**config.mk**
```make
export PLATFORM = asap7
export DESIGN_NAME = alu_wb_arbiter_flat
export DESIGN_NICKNAME = d
export VERILOG_FILES = /design/src/rtl/alu_wb_arbiter_pkg.sv /design/src/rtl/alu_wb_arbiter_if.sv /design/src/rtl/alu_wb_arbiter_wb_fifo.sv /design/src/rtl/alu_wb_arbiter.sv /design/src/flat_wrapper.sv
export SDC_FILE = /design/constraint.sdc
export NUM_CORES = 1
export LEC_CHECK = 0
export ABC_AREA = 1
export BUFFER_PORTS_ARGS = -buffer_cell BUFx4_ASAP7_75t_R
export CORE_ASPECT_RATIO = 1.75
export CORE_UTILIZATION = 53
export CORNER = TC
export CTS_CLUSTER_SIZE = 10
export DETAILED_ROUTE_END_ITERATION = 16
export HOLD_SLACK_MARGIN = 8.0
export PLACE_DENSITY = 0.72
export SYNTH_ARGS = -nofsm -noshare
export SYNTH_HDL_FRONTEND = slang
export SYNTH_SLANG_ARGS = --single-unit
export TNS_END_PERCENT = 50
```
**constraint.sdc**
```tcl
# times in ps, capacitances in fF
create_clock -name clk_i -period 940 [get_ports clk_i]
set_input_delay 0 -clock clk_i [delete_from_list [all_inputs] [get_ports clk_i]]
set_output_delay 0 -clock clk_i [all_outputs]
set_load 10 [all_outputs]
```
**src/rtl/alu_wb_arbiter_pkg.sv**
```systemverilog
// rtl/alu_wb_arbiter_pkg.sv - shared constants and helpers for the ALU writeback arbiter
package alu_wb_arbiter_pkg;

    localparam int DEF_NUM_ALU = 2;
    localparam int DEF_TAG_W   = 6;
    localparam int DEF_XLEN    = 32;
    localparam int DEF_DEPTH   = 4;

    // Default-width writeback record; the top re-declares it against its own parameters.
    typedef struct packed {
        logic [DEF_TAG_W-1:0] tag;
        logic [DEF_XLEN-1:0]  data;
        logic                 mispred;
        logic [DEF_XLEN-1:0]  redirect_pc;
    } alu_wb_t;

    function automatic int unsigned ptr_w(input int unsigned n);
        return (n > 1) ? $clog2(n) : 1;
    endfunction

endpackage

```
**src/rtl/alu_wb_arbiter_if.sv**
```systemverilog
// rtl/alu_wb_arbiter_if.sv - CDB writeback port (valid/ready plus payload)
interface alu_wb_arbiter_if #(
    parameter int TAG_W = 6,
    parameter int XLEN  = 32
);
    logic             cdb_valid;
    logic             cdb_ready;
    logic [TAG_W-1:0] cdb_tag;
    logic [XLEN-1:0]  cdb_data;
    logic             cdb_mispred;
    logic [XLEN-1:0]  cdb_redirect_pc;

    modport master (
        output cdb_valid, cdb_tag, cdb_data, cdb_mispred, cdb_redirect_pc,
        input  cdb_ready
    );

    modport slave (
        input  cdb_valid, cdb_tag, cdb_data, cdb_mispred, cdb_redirect_pc,
        output cdb_ready
    );
endinterface

```
**src/rtl/alu_wb_arbiter_wb_fifo.sv**
```systemverilog
// rtl/alu_wb_arbiter_wb_fifo.sv - per-ALU sync FIFO with registered almost-full stall
module alu_wb_arbiter_wb_fifo
    import alu_wb_arbiter_pkg::*;
#(
    parameter int W     = 8,
    parameter int DEPTH = 4
) (
    input  logic         clk_i,
    input  logic         rst_ni,
    input  logic         flush_i,
    input  logic         push_i,
    input  logic [W-1:0] wdata_i,
    input  logic         pop_i,
    output logic [W-1:0] rdata_o,
    output logic         empty_o,
    output logic         stall_o
);
    localparam int AW = ptr_w(DEPTH);

    logic [W-1:0] mem_q [DEPTH];
    logic [AW:0]  wr_q, wr_d, rd_q, rd_d;
    logic [AW:0]  count, count_d;
    logic         full, do_push, do_pop, stall_q;

    assign count   = wr_q - rd_q;
    assign full    = (count == (AW+1)'(DEPTH));
    assign empty_o = (wr_q == rd_q);
    assign do_pop  = pop_i && !empty_o && !flush_i;
    // A push into a full FIFO only lands when the head leaves in the same cycle.
    assign do_push = push_i && !flush_i && (!full || do_pop);

    always_comb begin
        wr_d = wr_q;
        rd_d = rd_q;
        if (flush_i) begin
            wr_d = '0;
            rd_d = '0;
        end else begin
            if (do_push) wr_d = wr_q + 1'b1;
            if (do_pop)  rd_d = rd_q + 1'b1;
        end
    end

    assign count_d = wr_d - rd_d;

    always_ff @(posedge clk_i or negedge rst_ni) begin
        if (!rst_ni) begin
            wr_q    <= '0;
            rd_q    <= '0;
            stall_q <= 1'b0;
        end else begin
            wr_q    <= wr_d;
            rd_q    <= rd_d;
            stall_q <= (count_d >= (AW+1)'(DEPTH-1));
        end
    end

    always_ff @(posedge clk_i) begin
        if (do_push) mem_q[wr_q[AW-1:0]] <= wdata_i;
    end

    assign rdata_o = mem_q[rd_q[AW-1:0]];
    assign stall_o = stall_q;
endmodule

```
**src/rtl/alu_wb_arbiter.sv**
```systemverilog
// rtl/alu_wb_arbiter.sv - buffers ALU writebacks onto one CDB port and picks the oldest mispredict
module alu_wb_arbiter
    import alu_wb_arbiter_pkg::*;
#(
    parameter int NUM_ALU = DEF_NUM_ALU,
    parameter int TAG_W   = DEF_TAG_W,
    parameter int XLEN    = DEF_XLEN,
    parameter int DEPTH   = DEF_DEPTH
) (
    input  logic                            clk_i,
    input  logic                            rst_ni,
    input  logic                            flush_i,
    input  logic [TAG_W-1:0]                rob_head_i,
    input  logic [NUM_ALU-1:0]              alu_valid_i,
    input  logic [NUM_ALU-1:0][TAG_W-1:0]   alu_rob_tag_i,
    input  logic [NUM_ALU-1:0][XLEN-1:0]    alu_result_i,
    input  logic [NUM_ALU-1:0]              alu_is_mispred_i,
    input  logic [NUM_ALU-1:0][XLEN-1:0]    alu_redirect_pc_i,
    output logic [NUM_ALU-1:0]              alu_stall_o,
    alu_wb_arbiter_if.master                cdb,
    output logic                            redirect_valid_o,
    output logic [TAG_W-1:0]                redirect_tag_o,
    output logic [XLEN-1:0]                 redirect_pc_o
);
    localparam int RR_W = ptr_w(NUM_ALU);

    typedef struct packed {
        logic [TAG_W-1:0] tag;
        logic [XLEN-1:0]  data;
        logic             mispred;
        logic [XLEN-1:0]  redirect_pc;
    } wb_ent_t;

    wb_ent_t            push_ent [NUM_ALU];
    wb_ent_t            head_ent [NUM_ALU];
    wb_ent_t            head;
    logic [NUM_ALU-1:0] empty, pop;
    logic [RR_W-1:0]    rr_q, rr_d, grant;
    logic               any_ne, cdb_valid, fire;

    for (genvar k = 0; k < NUM_ALU; k++) begin : g_fifo
        assign push_ent[k] = '{tag: alu_rob_tag_i[k], data: alu_result_i[k],
                               mispred: alu_is_mispred_i[k], redirect_pc: alu_redirect_pc_i[k]};

        alu_wb_arbiter_wb_fifo #(.W($bits(wb_ent_t)), .DEPTH(DEPTH)) u_fifo (
            .clk_i   (clk_i),
            .rst_ni  (rst_ni),
            .flush_i (flush_i),
            .push_i  (alu_valid_i[k]),
            .wdata_i (push_ent[k]),
            .pop_i   (pop[k]),
            .rdata_o (head_ent[k]),
            .empty_o (empty[k]),
            .stall_o (alu_stall_o[k])
        );
    end

    // Cyclic search for the first non-empty FIFO starting at rr_q.
    always_comb begin
        int idx;
        grant  = rr_q;
        any_ne = 1'b0;
        idx    = 0;
        for (int i = 0; i < NUM_ALU; i++) begin
            idx = int'(rr_q) + i;
            if (idx >= NUM_ALU) idx = idx - NUM_ALU;
            if (!any_ne && !empty[idx]) begin
                any_ne = 1'b1;
                grant  = RR_W'(idx);
            end
        end
    end

    assign head      = head_ent[grant];
    assign cdb_valid = any_ne && !flush_i;
    assign fire      = cdb_valid && cdb.cdb_ready;

    always_comb begin
        pop  = '0;
        rr_d = rr_q;
        for (int k = 0; k < NUM_ALU; k++) begin
            pop[k] = fire && (grant == RR_W'(k));
        end
        if (fire) rr_d = (grant == RR_W'(NUM_ALU-1)) ? '0 : grant + 1'b1;
    end

    assign cdb.cdb_valid       = cdb_valid;
    assign cdb.cdb_tag         = cdb_valid ? head.tag : '0;
    assign cdb.cdb_data        = cdb_valid ? head.data : '0;
    assign cdb.cdb_mispred     = cdb_valid && head.mispred;
    assign cdb.cdb_redirect_pc = cdb_valid ? head.redirect_pc : '0;

    logic             best_found;
    logic [RR_W-1:0]  best_idx;
    logic [TAG_W-1:0] best_age, age;
    logic             redir_valid_q;
    logic [TAG_W-1:0] redir_tag_q;
    logic [XLEN-1:0]  redir_pc_q;

    // Age relative to the ROB head wraps in TAG_W bits; strict compare keeps the lowest index on ties.
    always_comb begin
        best_found = 1'b0;
        best_idx   = '0;
        best_age   = '1;
        age        = '0;
        for (int i = 0; i < NUM_ALU; i++) begin
            age = alu_rob_tag_i[i] - rob_head_i;
            if (alu_valid_i[i] && alu_is_mispred_i[i] && (!best_found || age < best_age)) begin
                best_found = 1'b1;
                best_age   = age;
                best_idx   = RR_W'(i);
            end
        end
    end

    always_ff @(posedge clk_i or negedge rst_ni) begin
        if (!rst_ni) begin
            rr_q          <= '0;
            redir_valid_q <= 1'b0;
            redir_tag_q   <= '0;
            redir_pc_q    <= '0;
        end else begin
            rr_q          <= rr_d;
            redir_valid_q <= best_found && !flush_i;
            if (best_found && !flush_i) begin
                redir_tag_q <= alu_rob_tag_i[best_idx];
                redir_pc_q  <= alu_redirect_pc_i[best_idx];
            end
        end
    end

    assign redirect_valid_o = redir_valid_q;
    assign redirect_tag_o   = redir_tag_q;
    assign redirect_pc_o    = redir_pc_q;
endmodule

```
**src/flat_wrapper.sv**
```systemverilog
// flat-port wrapper written by rule: the top's interface ports become plain ports
module alu_wb_arbiter_flat import alu_wb_arbiter_pkg::*;
#(
    parameter int NUM_ALU = DEF_NUM_ALU,
    parameter int TAG_W   = DEF_TAG_W,
    parameter int XLEN    = DEF_XLEN,
    parameter int DEPTH   = DEF_DEPTH
)
  (clk_i, rst_ni, flush_i, rob_head_i, alu_valid_i, alu_rob_tag_i, alu_result_i, alu_is_mispred_i, alu_redirect_pc_i, alu_stall_o, redirect_valid_o, redirect_tag_o, redirect_pc_o, cdb_cdb_valid, cdb_cdb_tag, cdb_cdb_data, cdb_cdb_mispred, cdb_cdb_redirect_pc, cdb_cdb_ready);
  alu_wb_arbiter_if #(.TAG_W(TAG_W), .XLEN(XLEN)) cdb_i ();
  input  logic clk_i;
  input  logic rst_ni;
  input  logic flush_i;
  input  logic [TAG_W-1:0] rob_head_i;
  input  logic [NUM_ALU-1:0] alu_valid_i;
  input  logic [NUM_ALU-1:0][TAG_W-1:0] alu_rob_tag_i;
  input  logic [NUM_ALU-1:0][XLEN-1:0] alu_result_i;
  input  logic [NUM_ALU-1:0] alu_is_mispred_i;
  input  logic [NUM_ALU-1:0][XLEN-1:0] alu_redirect_pc_i;
  output logic [NUM_ALU-1:0] alu_stall_o;
  output logic redirect_valid_o;
  output logic [TAG_W-1:0] redirect_tag_o;
  output logic [XLEN-1:0] redirect_pc_o;
  output wire logic [$bits(cdb_i.cdb_valid)-1:0] cdb_cdb_valid;
  output wire logic [$bits(cdb_i.cdb_tag)-1:0] cdb_cdb_tag;
  output wire logic [$bits(cdb_i.cdb_data)-1:0] cdb_cdb_data;
  output wire logic [$bits(cdb_i.cdb_mispred)-1:0] cdb_cdb_mispred;
  output wire logic [$bits(cdb_i.cdb_redirect_pc)-1:0] cdb_cdb_redirect_pc;
  input wire logic [$bits(cdb_i.cdb_ready)-1:0] cdb_cdb_ready;
  assign cdb_cdb_valid = cdb_i.cdb_valid;
  assign cdb_cdb_tag = cdb_i.cdb_tag;
  assign cdb_cdb_data = cdb_i.cdb_data;
  assign cdb_cdb_mispred = cdb_i.cdb_mispred;
  assign cdb_cdb_redirect_pc = cdb_i.cdb_redirect_pc;
  assign cdb_i.cdb_ready = cdb_cdb_ready;
  alu_wb_arbiter #(.NUM_ALU(NUM_ALU), .TAG_W(TAG_W), .XLEN(XLEN), .DEPTH(DEPTH)) u_core (.clk_i(clk_i), .rst_ni(rst_ni), .flush_i(flush_i), .rob_head_i(rob_head_i), .alu_valid_i(alu_valid_i), .alu_rob_tag_i(alu_rob_tag_i), .alu_result_i(alu_result_i), .alu_is_mispred_i(alu_is_mispred_i), .alu_redirect_pc_i(alu_redirect_pc_i), .alu_stall_o(alu_stall_o), .cdb(cdb_i), .redirect_valid_o(redirect_valid_o), .redirect_tag_o(redirect_tag_o), .redirect_pc_o(redirect_pc_o));
endmodule
```
# After elaboration in Yosys (flattened, before gate mapping)
# Memory sizes are Yosys's and may differ from the RTL's.
# Cells that the tools add are included.
[word_totals]
in_bits = 154
ff_bits = 54
ramBits = 568
wordCells = 108
memories = 2
output_inout_bits = 113
[classes]
addsub = 14
eq_ne = 4
n_lt_le_gt_ge = 9
n_reduce_logical = 28
mux = 39
bitwise = 2
[memory_table]
columns = ["memory", "depth", "word_bits", "rd", "rd_clocked_by_memory_dff", "wr", "line", "source"]
rows = [
  ["u_core.g_fifo[0].u_fifo.mem_q", 4, 71, 1, 0, 1, "alu_wb_arbiter_wb_fifo.sv:20", "logic [W-1:0] mem_q [DEPTH];"],
  ["u_core.g_fifo[1].u_fifo.mem_q", 4, 71, 1, 0, 1, "alu_wb_arbiter_wb_fifo.sv:20", ""],
]
[op_table]
columns = ["cell", "count"]
rows = [
  ["$mux 71", 3],
  ["$mux 32", 6],
  ["$lt 32x3->1 const B", 2],
  ["$ge 32x3->1 const B", 1],
  ["$sub 32x3->32 const B", 1],
  ["$mux 3", 8],
  ["$mux 6", 4],
  ["$logic_and 1x1->1", 18],
  ["$mux 1", 18],
  ["$add 3x1->3 const B", 4],
  ["$sub 3x3->3", 4],
  ["$sub 6x6->6", 2],
  ["$logic_not 1->1", 7],
  ["$eq 3x3->1", 2],
  ["$eq 3x3->1 const B", 2],
  ["$ge 3x2->1 const B", 2],
  ["$lt 6x6->1", 1],
  ["$logic_or 1x1->1", 3],
  ["$sub 1x2->3 const B", 1],
  ["$add 1x1->2 const B", 1],
  ["$ge 1x2->1 const B", 1],
  ["$ge 2x2->1 const B", 1],
  ["$lt 1x2->1 const B", 1],
  ["$not 1->2", 1],
  ["2 further kinds", 2],
]

# Longest topological paths before layout
# Gate-level depths: netlist (run 1).
[logic_depth]
word_depth = 20
ltp_mapped = 16
ltp_nobuf = 14

# Modules after synthesis
# A second synthesis (run 1) with hierarchy kept.
[unflattened]
hier_cells = 3332
hier_area_um2 = 434.571
[modules_own_cells]
columns = ["module", "cells_per_inst", "area_per_inst_um2", "n_inst"]
rows = [
  ["alu_wb_arbiter_wb_fifo at u_core.g_fifo[0].u_fifo", 1413, 187.688, 1],
  ["alu_wb_arbiter_wb_fifo at u_core.g_fifo[1].u_fifo", 1410, 186.041, 1],
  ["alu_wb_arbiter", 509, 60.842, 1],
]

# Worst setup path after synthesis (run 1)
# No wires, ideal clock.
[synth_path]
path_type = "reg-to-reg"
startpoint = "register u_core.g_fifo[0].u_fifo.wr_q[2]"
endpoint = "memory u_core.g_fifo[1].u_fifo.mem_q[3][68] (netlist bit)"
synth_period_minus_slack_ps = 412.3
required_ps = 922.6
setup_slack_ps = 527.7
setup_time_ps = 17.4
stages_incl_launch_ff = 13
arrival_time_ps = 394.9
path_cell_list = "DFFASRHQNx1 -> XOR2x2 -> NOR3x1 -> NAND2x1 -> OAI21x1 -> NAND2x1 -> AOI21x1 -> NAND2x2 -> NOR2x2 -> BUFx6f -> BUFx12f -> NOR2x1 -> AO21x2"
[synth_via]
elab_chain_cells = 16
word_cells_on_any_way = 22
[synth_lines]
columns = ["element", "line", "source"]
rows = [
  ["start, declared", "alu_wb_arbiter_wb_fifo.sv:21", "logic [AW:0] wr_q, wr_d, rd_q, rd_d;"],
  ["start signal, assigned", "alu_wb_arbiter_wb_fifo.sv:52", "wr_q <= wr_d;"],
  ["$eq 3x3->1 (*)", "alu_wb_arbiter_wb_fifo.sv:27", "assign empty_o = (wr_q == rd_q);"],
  ["$mux 1 (not written as such) (3 in a row)", "alu_wb_arbiter.sv:67", "if (!any_ne && !empty[idx]) begin"],
  ["$logic_not 1->1", "alu_wb_arbiter.sv:67", ""],
  ["$logic_and 1x1->1", "alu_wb_arbiter.sv:67", ""],
  ["$mux 1", "alu_wb_arbiter.sv:67", ""],
  ["$logic_and 1x1->1", "alu_wb_arbiter.sv:75", "assign cdb_valid = any_ne && !flush_i;"],
  ["$logic_and 1x1->1", "alu_wb_arbiter.sv:76", "assign fire = cdb_valid && cdb.cdb_ready;"],
  ["$logic_and 1x1->1 (*)", "alu_wb_arbiter.sv:82", "pop[k] = fire && (grant == RR_W'(k));"],
  ["$logic_and 1x1->1 (*) (2 in a row)", "alu_wb_arbiter_wb_fifo.sv:28", "assign do_pop = pop_i && !empty_o && !flush_i;"],
  ["$logic_or 1x1->1 (*)", "alu_wb_arbiter_wb_fifo.sv:30", "assign do_push = push_i && !flush_i && (!full || do_pop);"],
  ["$logic_and 1x1->1 (*)", "alu_wb_arbiter_wb_fifo.sv:30", ""],
  ["$mux 1 (*)", "alu_wb_arbiter_wb_fifo.sv:59", "if (do_push) mem_q[wr_q[AW-1:0]] <= wdata_i;"],
  ["$mux 1 (not written as such) (*)", "alu_wb_arbiter_wb_fifo.sv:59", ""],
  ["end, declared", "alu_wb_arbiter_wb_fifo.sv:20", ""],
]
# Mark *: on every way between the ends. The rest lies on a longest branch, timed or not. The select of a mux whose other input is x is not followed.

# Final worst setup path (run 1)
[layout_path]
startpoint = "register u_core.g_fifo[1].u_fifo.rd_q[0]"
endpoint = "output port cdb_cdb_redirect_pc[19]"
[layout_via]
elab_chain_cells = 12
word_cells_on_any_way = 20
[layout_lines]
columns = ["element", "line", "source"]
rows = [
  ["start, declared", "alu_wb_arbiter_wb_fifo.sv:21", ""],
  ["start signal, assigned", "alu_wb_arbiter_wb_fifo.sv:53", "rd_q <= rd_d;"],
  ["$eq 3x3->1", "alu_wb_arbiter_wb_fifo.sv:27", ""],
  ["$mux 1 (not written as such) (3 in a row)", "alu_wb_arbiter.sv:67", ""],
  ["$logic_not 1->1", "alu_wb_arbiter.sv:67", ""],
  ["$logic_and 1x1->1", "alu_wb_arbiter.sv:67", ""],
  ["$mux 1", "alu_wb_arbiter.sv:67", ""],
  ["$not 1->2 (not written as such)", "alu_wb_arbiter.sv:74", "assign head = head_ent[grant];"],
  ["$mux 71 (not written as such) (3 in a row)", "alu_wb_arbiter.sv:74", ""],
  ["$mux 32 (*)", "alu_wb_arbiter.sv:91", "assign cdb.cdb_redirect_pc = cdb_valid ? head.redirect_pc : '0;"],
  ["end, declared", "flat_wrapper.sv:28", "output wire logic [$bits(cdb_i.cdb_redirect_pc)-1:0] cdb_cdb_redirect_pc;"],
]
# Marked as above.

==> impl_metrics.tcl, run 1 <==
set metrics [dict create \
    synth_warnings 1 \
    powerDensity_nw_per_um2 5910 \
    cts_tree "built" \
    final.min_clock_period_ps 767 \
    p_comb_share_pct 32.6 \
    hold_viol_final 0 \
    max_freq_mhz 1300 \
    ioPinCount 267 \
    p_int_uw 2200 \
    status "complete, no violations" \
    clock_power_share_pct 26.7 \
    grt_pass1_vias 32200 \
    nNetsFinal 4473 \
    r2r_slack_ps 232 \
    clock_skew_ps 11.0 \
    hpwlAfterDp_um 6190 \
    gp_congestion 0.574 \
    n_antenna_cell 0 \
    num_rows 139 \
    critPathLaunch "u_core.g_fifo[1].u_fifo.rd_q[0]$_DFF_PN0_" \
    drc 0 \
    path_clk_slew_ps 11 \
    drtIter0Drc 651 \
    ctsRootBufferMaster "BUFx8" \
    mostFrequentLayoutCells "BUFx2, AO21x1, NOR2x1" \
    worstPathRequired_ps 940 \
    area_growth_pct 25.6 \
    r2r.worst_path.cells 11 \
    start_kind "flip-flop" \
    die-width_um 23.5 \
    grt_max_degree 146 \
    max_slew_margin_pct 9.09 \
    setup_ws_ps 173 \
    grt_usage_pct 13.4 \
    reg2reg_to "u_core.g_fifo[0].u_fifo.mem_q[3][2]$_DFFE_PP_" \
    synth-seq-cells 622 \
    leakage_uw 0.462 \
    firstDrtPassIters 4 \
    clk_latency_ps 102 \
    endpoint_kind "primary output" \
    core-area_um2 805 \
    m4_length_um 1040 \
    seqPwrFrac_pct 40.7 \
    ctsHtreeMaxLevel 3 \
    rsz0062_at_grt "no" \
    tightest_slew_ps 291 \
    path_max_fanout 85 \
    fin_setup_tns_ps 0 \
    swShare_pct 30.8 \
    synthFlopType "DFFHQNx1" \
    hold_class "in -> reg" \
    cts_made_buffers 72 \
    total_power_uw 3180 \
    ir_worst_vdd_mv 3.76 \
    die_h_um 39.6 \
    routedWlPerCell_um 2.30 \
    clk_path_buf_depth 3 \
    cp.arrival_ps 767 \
    min_period_over_period_pct 81.6 \
    syn_area_per_cell_um2 0.131 \
    dieArea_um2 931 \
    switchingPower_uw 980 \
    crit_end "cdb_cdb_redirect_pc[19]" \
    setup_viol 0 \
    rr_startpoint "u_core.g_fifo[0].u_fifo.rd_q[1]$_DFF_PN0_" \
    maxCapViolations 0 \
    slew_viol_final 0 \
    path_class "reg -> out" \
    grt_pass1_wl_um 16300 \
    drive_above_1_share_pct 34.9 \
    final_common_cell "BUFx2" \
    fillers 3924 \
    syn_inst 3280 \
    m3WireLength_um 5770 \
    post-route-cell-area_um2 538 \
    wl_m2_um 3560 \
    initial_utilization_pct 53.3 \
    clock-sinks 622 \
    vias 33400 \
    synth_cell_types 36 \
    ys_seq_area_share_pct 43.4 \
    ant_nets 0 \
    post-place-ws_ps 281 \
    worstHoldStart "alu_redirect_pc_i[28]" \
    async_flop_share_pct 8.68 \
    avgViaCountPerCell 7.23 \
    port_buffers 266 \
    dpl_cell_area_um2 449 \
    routed_wirelength_um 10600 \
    grt_overflow 0 \
    synth_area_um2 429 \
]
## critical path: stages (launching register included)
cell and delay (ps):
DFFASRHQNx1 74, BUFx6f 66, INVx4 98, BUFx10 72, BUFx24 51, NAND2x1 42
AO32x1 37, OA211x2 30, BUFx4 37
## flip-flops by register name (all words and copies together) (netlist names)
signal,cells
u_core.g_fifo.u_fifo.wr_q,6
u_core.redirect_valid_o,1
u_core.rr_q,1
u_core.g_fifo.u_fifo.mem_q,568
u_core.redirect_tag_o,6
u_core.redirect_pc_o,32
u_core.g_fifo.u_fifo.stall_o,2
u_core.g_fifo.u_fifo.rd_q,6
## cells in the mapped netlist, types with 3 or more instances
master | n | share of area (%)
AND2x2 | 42 | 0.86
AND3x1 | 3 | 0.061
AO21x1 | 710 | 14
AO21x2 | 12 | 0.29
AO32x1 | 71 | 1.9
AOI21x1 | 98 | 2.7
BUFx2 | 197 | 3.4
BUFx3 | 42 | 0.86
BUFx4f | 10 | 0.27
BUFx6f | 12 | 0.41
DFFASRHQNx1 | 54 | 4.8
DFFHQNx1 | 568 | 39
FAx1 | 5 | 0.24
INVx1 | 121 | 1.2
MAJx2 | 3 | 0.092
NAND2x1 | 353 | 7.2
NAND3x1 | 13 | 0.49
NOR2x1 | 596 | 12
NOR2x2 | 6 | 0.20
NOR3x1 | 5 | 0.19
OA211x2 | 142 | 3.9
OA21x2 | 5 | 0.12
OAI21x1 | 103 | 2.8
OR3x1 | 71 | 1.4
XNOR2x2 | 13 | 0.49
XOR2x2 | 11 | 0.41
## routing by layer
layer / track usage (%) / share of wire [%]
M7: 0 / 0
M6: 0 / 0
M5: 2.89 / 2.5
M4: 2.84 / 9.8
M3: 31.0 / 54
M2: 27.7 / 33
## stage by stage
stage / hold slack [ps] / utilization (%) / instances
after global routing: 9.30 / 66.9 / 4614
final: 14.8 / 66.9 / 4614
after detailed placement: 27.5 / 55.8 / 3644
after floorplan: -21.2 / - / 3333
after CTS: -70.4 / 65.7 / 4489
after global placement: 27.3 / 55.8 / 3644
## worst min path at each step
stage	slack (ps)	depth (start not counted)	end
CTS	-70	2	u_core.g_fifo[1].u_fifo.mem_q[1][28]$_DFFE_PP_
global route	9	6	u_core.g_fifo[1].u_fifo.mem_q[2][69]$_DFFE_PP_
detailed placement	28	1	u_core.redirect_pc_o[2]$_DFFE_PN0P_
floorplan	-21	0	u_core.g_fifo[0].u_fifo.rd_q[0]$_DFF_PN0_
finish	15	6	u_core.g_fifo[0].u_fifo.mem_q[2][28]$_DFFE_PP_
global placement	27	1	u_core.redirect_pc_o[2]$_DFFE_PN0P_
## power by group through the flow
stage	clock network, µW	registers, µW	logic [µW]
2_1_floorplan	0	1290	784
3_3_place_gp	0	1300	913
3_5_place_dp	0	1310	924
4_1_cts	856	1290	1010
5_1_grt	882	1300	1080
6_report	851	1290	1040
## repair_timing
action	CTS	global route
hold endpoints to repair	673	111
endpoints found under the setup margin	0	0
setup buffers	0	0
hold buffers	749	123
## area by class of cell
class | count | area, µm² | share of cell area [%]
Multi-Input combinational cell | 2270 | 216 | 40.0
Tie cell | 54 | 2.36 | 0.439
Inverter | 123 | 5.60 | 1.04
Clock buffer | 92 | 24.0 | 4.46
Clock inverter | 4 | 0.758 | 0.141
Sequential cell | 622 | 186 | 34.6
Timing Repair Buffer | 1171 | 95.8 | 17.8
Tap cell | 278 | 8.11 | 1.51
## cell families after synthesis
| family | Yosys count | synth area share (%) |
|---|---|---|
| other | 1 | 0.0102 |
| XOR/XNOR | 24 | 0.898 |
| AO/OA/AOI/OAI | 1146 | 26.3 |
| flip-flops | 622 | 43.4 |
| adder cells (fa/ha/maj) | 8 | 0.330 |
| buffers and inverters | 387 | 6.30 |
| AND/OR/NAND/NOR | 1092 | 22.7 |
(Power assumes the default switching activity.)
==> run 2: changes to the inputs <==
--- a/config.mk
+++ b/config.mk
@@ -5,7 +5,7 @@
 export SDC_FILE = /design/constraint.sdc
 export NUM_CORES = 1
 export LEC_CHECK = 0
-export ABC_AREA = 1
+export ABC_AREA = 0
 export BUFFER_PORTS_ARGS = -buffer_cell BUFx4_ASAP7_75t_R
 export CORE_ASPECT_RATIO = 1.75
 export CORE_UTILIZATION = 53
==> constraint.sdc (replaced) <==
# times in ps, capacitances in fF
create_clock -name clk_i -period 801 [get_ports clk_i]
set_input_delay 0 -clock clk_i [delete_from_list [all_inputs] [get_ports clk_i]]
set_output_delay 0 -clock clk_i [all_outputs]
set_load 10 [all_outputs]
==> run 2 against run 1 <==
Net effect:
- the flow now finishes with violations (max-slew violations)
- synthesized cell count increased by 2.6%
- largest power group unchanged
- highest routed layer unchanged
- critical endpoint is now cdb_cdb_data[0]
- via count is 3.4% higher
- routed wire length grew 4.8%
==> impl_metrics.tcl, run 2 <==
set metrics [dict create \
    synth_comb_area_leader "compound AO/OA/AOI/OAI gates" \
    start_kind "flip-flop" \
    vias 34500 \
    ys_seq_area_share_pct 43.4 \
    die-width_um 23.5 \
    clk_latency_ps 100 \
    r2r_slack_ps 271 \
    gp_congestion 0.562 \
    final.min_clock_period_ps 636 \
    path_class "reg -> out" \
    rr_startpoint "u_core.g_fifo[1].u_fifo.wr_q[0]$_DFF_PN0_" \
    m3WireLength_um 5950 \
    status "finished with violations" \
    yosysTopAreaCell "DFFHQNx1" \
    num_rows 139 \
    grt_max_degree 167 \
    cp.arrival_ps 636 \
    ant_nets 0 \
    max_slew_margin_pct -53.2 \
    synthFlopType "DFFHQNx1" \
    critPathLaunch "u_core.g_fifo[0].u_fifo.rd_q[0]$_DFF_PN0_" \
    clock_skew_ps 10.1 \
    final_common_cell "BUFx2" \
    ir_worst_vdd_mv 3.93 \
    path_delay_family "buffers and inverters" \
    use_m4_pct 2.97 \
    synth_warnings 1 \
    grt.m3_usage_pct 31.9 \
    clock-sinks 622 \
    initial_utilization_pct 53.3 \
    fin_setup_tns_ps 0 \
    max_freq_mhz 1570 \
    crit_path_max_incr_delay_ps 93 \
    path_max_fanout 74 \
    crit_path_top_delay_cell "INVx2" \
    die_h_um 39.6 \
    area_growth_pct 25.8 \
    synth-seq-cells 622 \
    synth_cell_types 37 \
    cp_num_cells 7 \
    grt_usage_pct 14.0 \
    maxCapViolations 0 \
    m2_usage_pct 29.5 \
    crit_end "cdb_cdb_data[0]" \
    synth-compound-area-share_pct 25.4 \
    synth_fa_ha_area_share_pct 0.391 \
    setup_ws_ps 165 \
    dieArea_um2 931 \
    synth-simple-area-share_pct 21.9 \
    min_period_over_period_pct 79.4 \
    cts_tree "built" \
    hpwlAfterDp_um 6400 \
    critPathBufInv 4 \
    drive_above_1_share_pct 43.6 \
    core-area_um2 805 \
    drc 0 \
    hold_viol_final 0 \
    reg2reg_to "u_core.g_fifo[0].u_fifo.mem_q[0][61]$_DFFE_PP_" \
    synth.top_cell.area_share_pct 38.6 \
    setup_viol 0 \
    leakage_uw 0.487 \
    syn_inst 3364 \
    ioPinCount 267 \
    rsz0062_at_grt "no" \
    firstDrtPassIters 4 \
    nNetsFinal 4546 \
    largest_reg_flops 568 \
    powerDensity_nw_per_um2 6750 \
    worstPathRequired_ps 801 \
    slew_viol_final 100 \
    yosysMostFrequentCell "AO21x1" \
    hold_class "in -> reg" \
    mostFrequentLayoutCells "BUFx2, AO21x1, DFFHQNx1" \
    utilization_pct 67.1 \
    grt_pass1_vias 32500 \
    wl_m2_um 3630 \
    fin_hold_ws_ps 17.3 \
    synth_xor_area_share_pct 1.31 \
    synthTopCellsByArea "DFFHQNx1, AO21x1, NOR2x1" \
    busiest_layer "M3" \
    grt_pass1_wl_um 16900 \
    async_flop_share_pct 8.68 \
    tightest_slew_ps 490 \
    ctsRootBufferMaster "BUFx8" \
    grt_overflow 0 \
    syn_area_per_cell_um2 0.127 \
    failed_checks "max-slew violations" \
    endpoint_kind "primary output" \
    routed_wirelength_um 11100 \
    ctsHtreeMaxLevel 3 \
    path_cells "BUFx3, INVx2, BUFx3, OA211x2, OR3x1, OA211x2, BUFx4" \
    netlist_top_cells_count "AO21x1, DFFHQNx1, NOR2x1, OA211x2, INVx1" \
    avgViaCountPerCell 7.35 \
    routedWlPerCell_um 2.37 \
    n_antenna_cell 0 \
    clk_path_buf_depth 3 \
    post-place-ws_ps 257 \
    r2r.worst_path.cells 9 \
    drtIter0Drc 840 \
    m4_length_um 1250 \
    synth_area_um2 429 \
    port_buffers 266 \
    path_clk_slew_ps 12 \
    cts_made_buffers 72 \
]
## run 2: changes by cell type after synthesis, moves of 30 or more
cell     previous run  this run
OA211x2           142       289
OR2x2               1       105
OA222x2             0        38
BUFx2             197       272
AO21x1            710       642
OR3x1              71       120
OAI21x1           103        73
NOR2x1            596       428
INVx1             121       285
AND2x2             42       157
AOI21x1            98         2
AO32x1             71         1
NAND2x1           353       233
BUFx3              42         1
## run 2: final cells by class
type                            count  area [µm²]
Clock buffer                       96        24.5
Clock inverter                      3       0.846
Fill cell                        3879         265
Inverter                          285        12.5
Multi-Input combinational cell   2181         210
Sequential cell                   622         186
Tap cell                          278        8.11
Tie cell                           54        2.36
Timing Repair Buffer             1171        95.1
## run 2: worst min-delay path by stage
stage / startpoint / end / slack [ps] / cells past startpoint
6_report: alu_rob_tag_i[3] / u_core.g_fifo[0].u_fifo.mem_q[1][68]$_DFFE_PP_ / 17 / 6
5_1_grt: alu_rob_tag_i[3] / u_core.g_fifo[0].u_fifo.mem_q[1][68]$_DFFE_PP_ / 9 / 6
4_1_cts: alu_redirect_pc_i[25] / u_core.g_fifo[0].u_fifo.mem_q[1][25]$_DFFE_PP_ / -71 / 2
3_5_place_dp: rst_ni / u_core.redirect_pc_o[5]$_DFFE_PN0P_ / 29 / 1
3_3_place_gp: rst_ni / u_core.redirect_pc_o[5]$_DFFE_PN0P_ / 29 / 1
2_1_floorplan: rst_ni / u_core.g_fifo[0].u_fifo.rd_q[0]$_DFF_PN0_ / -21 / 0
## run 2: timing repair
item                                   in CTS  in global routing
setup buffers                               0                  0
endpoints found under the hold margin     674                 98
hold buffers                              766                104
## run 2: kinds of logic (layout without fill, tap and decap cells)
logic type	count (synthesis)	count (layout)
AND/OR/NAND/NOR	1067	1067
buffers and inverters	560	1555
other	1	54
adder cells (fa/ha/maj)	10	10
AO/OA/AOI/OAI	1069	1069
flip-flops	622	622
XOR/XNOR	35	35
## run 2: report_power, final
part	internal, µW	switching [µW]	leakage, µW
Sequential	1330	176	0.139
Combinational	601	525	0.310
Clock	633	381	0.0384
## run 2: per-stage QoR
stage / total power (µW) / cell area, µm² / cells
2_1_floorplan: 2320 / 431 / 3417
5_1_grt: 3730 / 540 / 4690
3_3_place_gp: 2490 / 450 / 3720
3_5_place_dp: 2500 / 450 / 3720
4_1_cts: 3620 / 531 / 4585
6_report: 3640 / 540 / 4690
## run 2: tightest hold or removal path, stage by stage
cell and delay [ps]:
BUFx2 15, BUFx2 17, BUFx2 17, BUFx4 28
BUFx2 28, AO21x1 23
## run 2: routing by layer
metal	vias to the layer above	part of all wire, %
M3	2385	53
M1	13200	-
M5	0	2.8
M2	18700	33
M6	0	0
M4	252	11
M7	-	0
==> run 3: changes to the inputs <==
--- a/config.mk
+++ b/config.mk
@@ -13,7 +13,7 @@
 export CTS_CLUSTER_SIZE = 10
 export DETAILED_ROUTE_END_ITERATION = 16
 export HOLD_SLACK_MARGIN = 8.0
-export PLACE_DENSITY = 0.72
+export PLACE_DENSITY = 0.75
 export SYNTH_ARGS = -nofsm -noshare
 export SYNTH_HDL_FRONTEND = slang
 export SYNTH_SLANG_ARGS = --single-unit
==> constraint.sdc (replaced) <==
# times in ps, capacitances in fF
create_clock -name clk_i -period 560 [get_ports clk_i]
set_input_delay 0 -clock clk_i [delete_from_list [all_inputs] [get_ports clk_i]]
set_output_delay 0 -clock clk_i [all_outputs]
set_load 10 [all_outputs]
==> run 3 against run 2 <==
Net effect:
- the flow still finishes with violations (max-slew violations)
- sequential share of layout area down 0.13 points
- cell area up 0.37%
- combinational power up 42%
- cell count up 0.45%
- sequential power is 43% higher
- setup slack got worse by 150 ps
- register-to-register slack got worse by 170 ps
- clock-buffer cell count increased by 1
- critical endpoint is now u_core.redirect_pc_o[28]$_DFFE_PN0P_
- largest power group unchanged
==> impl_metrics.tcl, run 3 (synthesis gave the netlist of run 2 again) <==
set metrics [dict create \
    drive_above_1_share_pct 43.9 \
    final.min_clock_period_ps 543 \
    num_rows 139 \
    start_kind "primary input" \
    dieArea_um2 931 \
    wl_m2_um 3670 \
    firstDrtPassIters 5 \
    maxCapViolations 0 \
    path_cells "BUFx2, BUFx2, BUFx2, BUFx4, BUFx2, BUFx2, INVx1, OA211x2, AOI221x1, AO21x1, FAx1, XNOR2x2, XNOR2x2, AND2x2, OA21x2, AO32x1, AND4x1, BUFx3, NOR2x1, BUFx6f, OA222x2" \
    clock_power_share_pct 27.8 \
    total_power_uw 5200 \
    routed_wirelength_um 11000 \
    clk_path_buf_depth 3 \
    drtIter0Drc 753 \
    drc 0 \
    crit_path_max_incr_delay_ps 54 \
    p_comb_share_pct 31.0 \
    nNetsFinal 4565 \
    fillers 3962 \
    worstPathRequired_ps 647 \
    hold_class "in -> reg" \
    path_max_fanout 39 \
    grt_max_degree 199 \
    routedWlPerCell_um 2.34 \
    cts_made_buffers 72 \
    final_common_cell "BUFx2" \
    leakage_uw 0.492 \
    cts_tree "built" \
    area_growth_pct 26.3 \
    hpwlAfterDp_um 6200 \
    ant_nets 0 \
    port_buffers 266 \
    critPathBufInv 9 \
    grt_usage_pct 13.8 \
    endpoint_kind "flip-flop" \
    path_class "in -> reg" \
    p_int_uw 3660 \
    path_delay_family "buffers and inverters" \
    hold_viol_final 0 \
    core-area_um2 805 \
    rsz0062_at_grt "no" \
    die-width_um 23.5 \
    grt_pass1_wl_um 16600 \
    avgViaCountPerCell 7.28 \
    vias 34300 \
    ioPinCount 267 \
    tightest_slew_ps 351 \
    ctsHtreeMaxLevel 3 \
    max_slew_margin_pct -9.78 \
    grt_pass1_vias 31900 \
    min_period_over_period_pct 97.0 \
    switchingPower_uw 1540 \
    m3WireLength_um 5830 \
    setup_viol 0 \
    grt_overflow 0 \
    seqPwrFrac_pct 41.2 \
    max_freq_mhz 1840 \
    n_antenna_cell 0 \
    largest_reg_flops 568 \
    mostFrequentLayoutCells "BUFx2, AO21x1, DFFHQNx1" \
    powerDensity_nw_per_um2 9610 \
    r2r_slack_ps 97 \
    failed_checks "max-slew violations" \
    status "finished with violations" \
    ctsRootBufferMaster "BUFx8" \
    crit_top_cell "BUFx2" \
    m4_length_um 1230 \
    ir_worst_vdd_mv 5.37 \
    slew_viol_final 62 \
    cp.arrival_ps 630 \
    clock-sinks 622 \
    clock_skew_ps 10.1 \
    path_clk_slew_ps 11 \
    die_h_um 39.6 \
    initial_utilization_pct 53.3 \
    clk_latency_ps 101 \
    fin_setup_tns_ps 0 \
    swShare_pct 29.7 \
    crit_path_top_delay_cell "OA222x2" \
    gp_congestion 0.546 \
]
run 3: cell count changes in the layout (fill, tap and decap cells not counted):
cell | previous run | this run
BUFx3 | 21 | 31
BUFx10 | 2 | 8
BUFx6f | 11 | 15
BUFx2 | 888 | 890
INVx8 | 1 | 3
BUFx16f | 67 | 66
BUFx24 | 1 | 0
CKINVDCx11 | 1 | 0
MAJx2 | 5 | 4
MAJx3 | 0 | 1
run 3: path summary, 6_finish.rpt:
kind | start | to | depth (start not counted)
setup / recovery | alu_rob_tag_i[0] | u_core.redirect_pc_o[28]$_DFFE_PN0P_ | 21
hold / removal | alu_rob_tag_i[4] | u_core.g_fifo[0].u_fifo.mem_q[1][69]$_DFFE_PP_ | 6
setup reg to reg | u_core.g_fifo[1].u_fifo.wr_q[1]$_DFF_PN0_ | u_core.g_fifo[0].u_fifo.mem_q[0][65]$_DFFE_PP_ | 9
hold reg to reg | u_core.g_fifo[0].u_fifo.mem_q[3][26]$_DFFE_PP_ | u_core.g_fifo[0].u_fifo.mem_q[3][26]$_DFFE_PP_ | 2
max in group asynchronous | rst_ni | u_core.redirect_pc_o[28]$_DFFE_PN0P_ | 8
min in group asynchronous | rst_ni | u_core.redirect_tag_o[4]$_DFFE_PN0P_ | 8
run 3: repair_timing:
item,4_1_cts,5_1_grt
endpoints found under the setup margin,3,11
setup buffers,0,3
hold buffers,769,101
cloned,0,0
endpoints found under the hold margin,674,92
run 3: stage by stage:
| step | hold slack [ps] | util, % | worst slack [ps] | instance area [µm²] | cells |
|---|---|---|---|---|---|
| 2_1_floorplan | -21.2 | - | 112 | 431 | 3417 |
| 3_3_place_gp | 27.2 | 56.2 | 37.2 | 452 | 3737 |
| 3_5_place_dp | 28.6 | 56.2 | 33.5 | 452 | 3737 |
| 5_1_grt | 10.2 | 67.3 | 0.751 | 542 | 4711 |
| 4_1_cts | -70.8 | 66.4 | 13.3 | 534 | 4607 |
| 6_report | 17.4 | 67.3 | 17.0 | 542 | 4711 |
run 3: power by group through the flow:
| stage | sequential (µW) | clock, µW | combinational [µW] |
|---|---|---|---|
| 2_1_floorplan | 2150 | 0 | 1170 |
| 3_3_place_gp | 2170 | 0 | 1390 |
| 3_5_place_dp | 2170 | 0 | 1400 |
| 4_1_cts | 2140 | 1450 | 1570 |
| 5_1_grt | 2160 | 1490 | 1680 |
| 6_report | 2140 | 1440 | 1610 |
run 3: cell type report:
cell class / count / area, µm² / share of cell area [%]
clock buffer: 97 / 24.3 / 4.50
clock inverter: 4 / 0.758 / 0.140
inverter: 285 / 12.5 / 2.32
multi-input combinational: 2181 / 210 / 38.8
sequential: 622 / 186 / 34.4
tap: 278 / 8.11 / 1.50
tie: 54 / 2.36 / 0.436
timing repair buffer: 1190 / 97.3 / 18.0
run 3: tightest hold or removal path, delay by kind of cell:
kind	cells	cell delay (ps)
buffers and inverters	5	105
AOI/OAI and AO/OA	1	24
run 3: per-layer routing:
| metal | vias up | part of all wire, % | track usage [%] |
|---|---|---|---|
| M6 | 0 | 0 | 0 |
| M7 | - | 0 | 0 |
| M4 | 261 | 11 | 3.09 |
| M2 | 18600 | 33 | 29.1 |
| M5 | 0 | 2.6 | 3.11 |
| M1 | 13200 | - | - |
| M3 | 2198 | 53 | 31.1 |
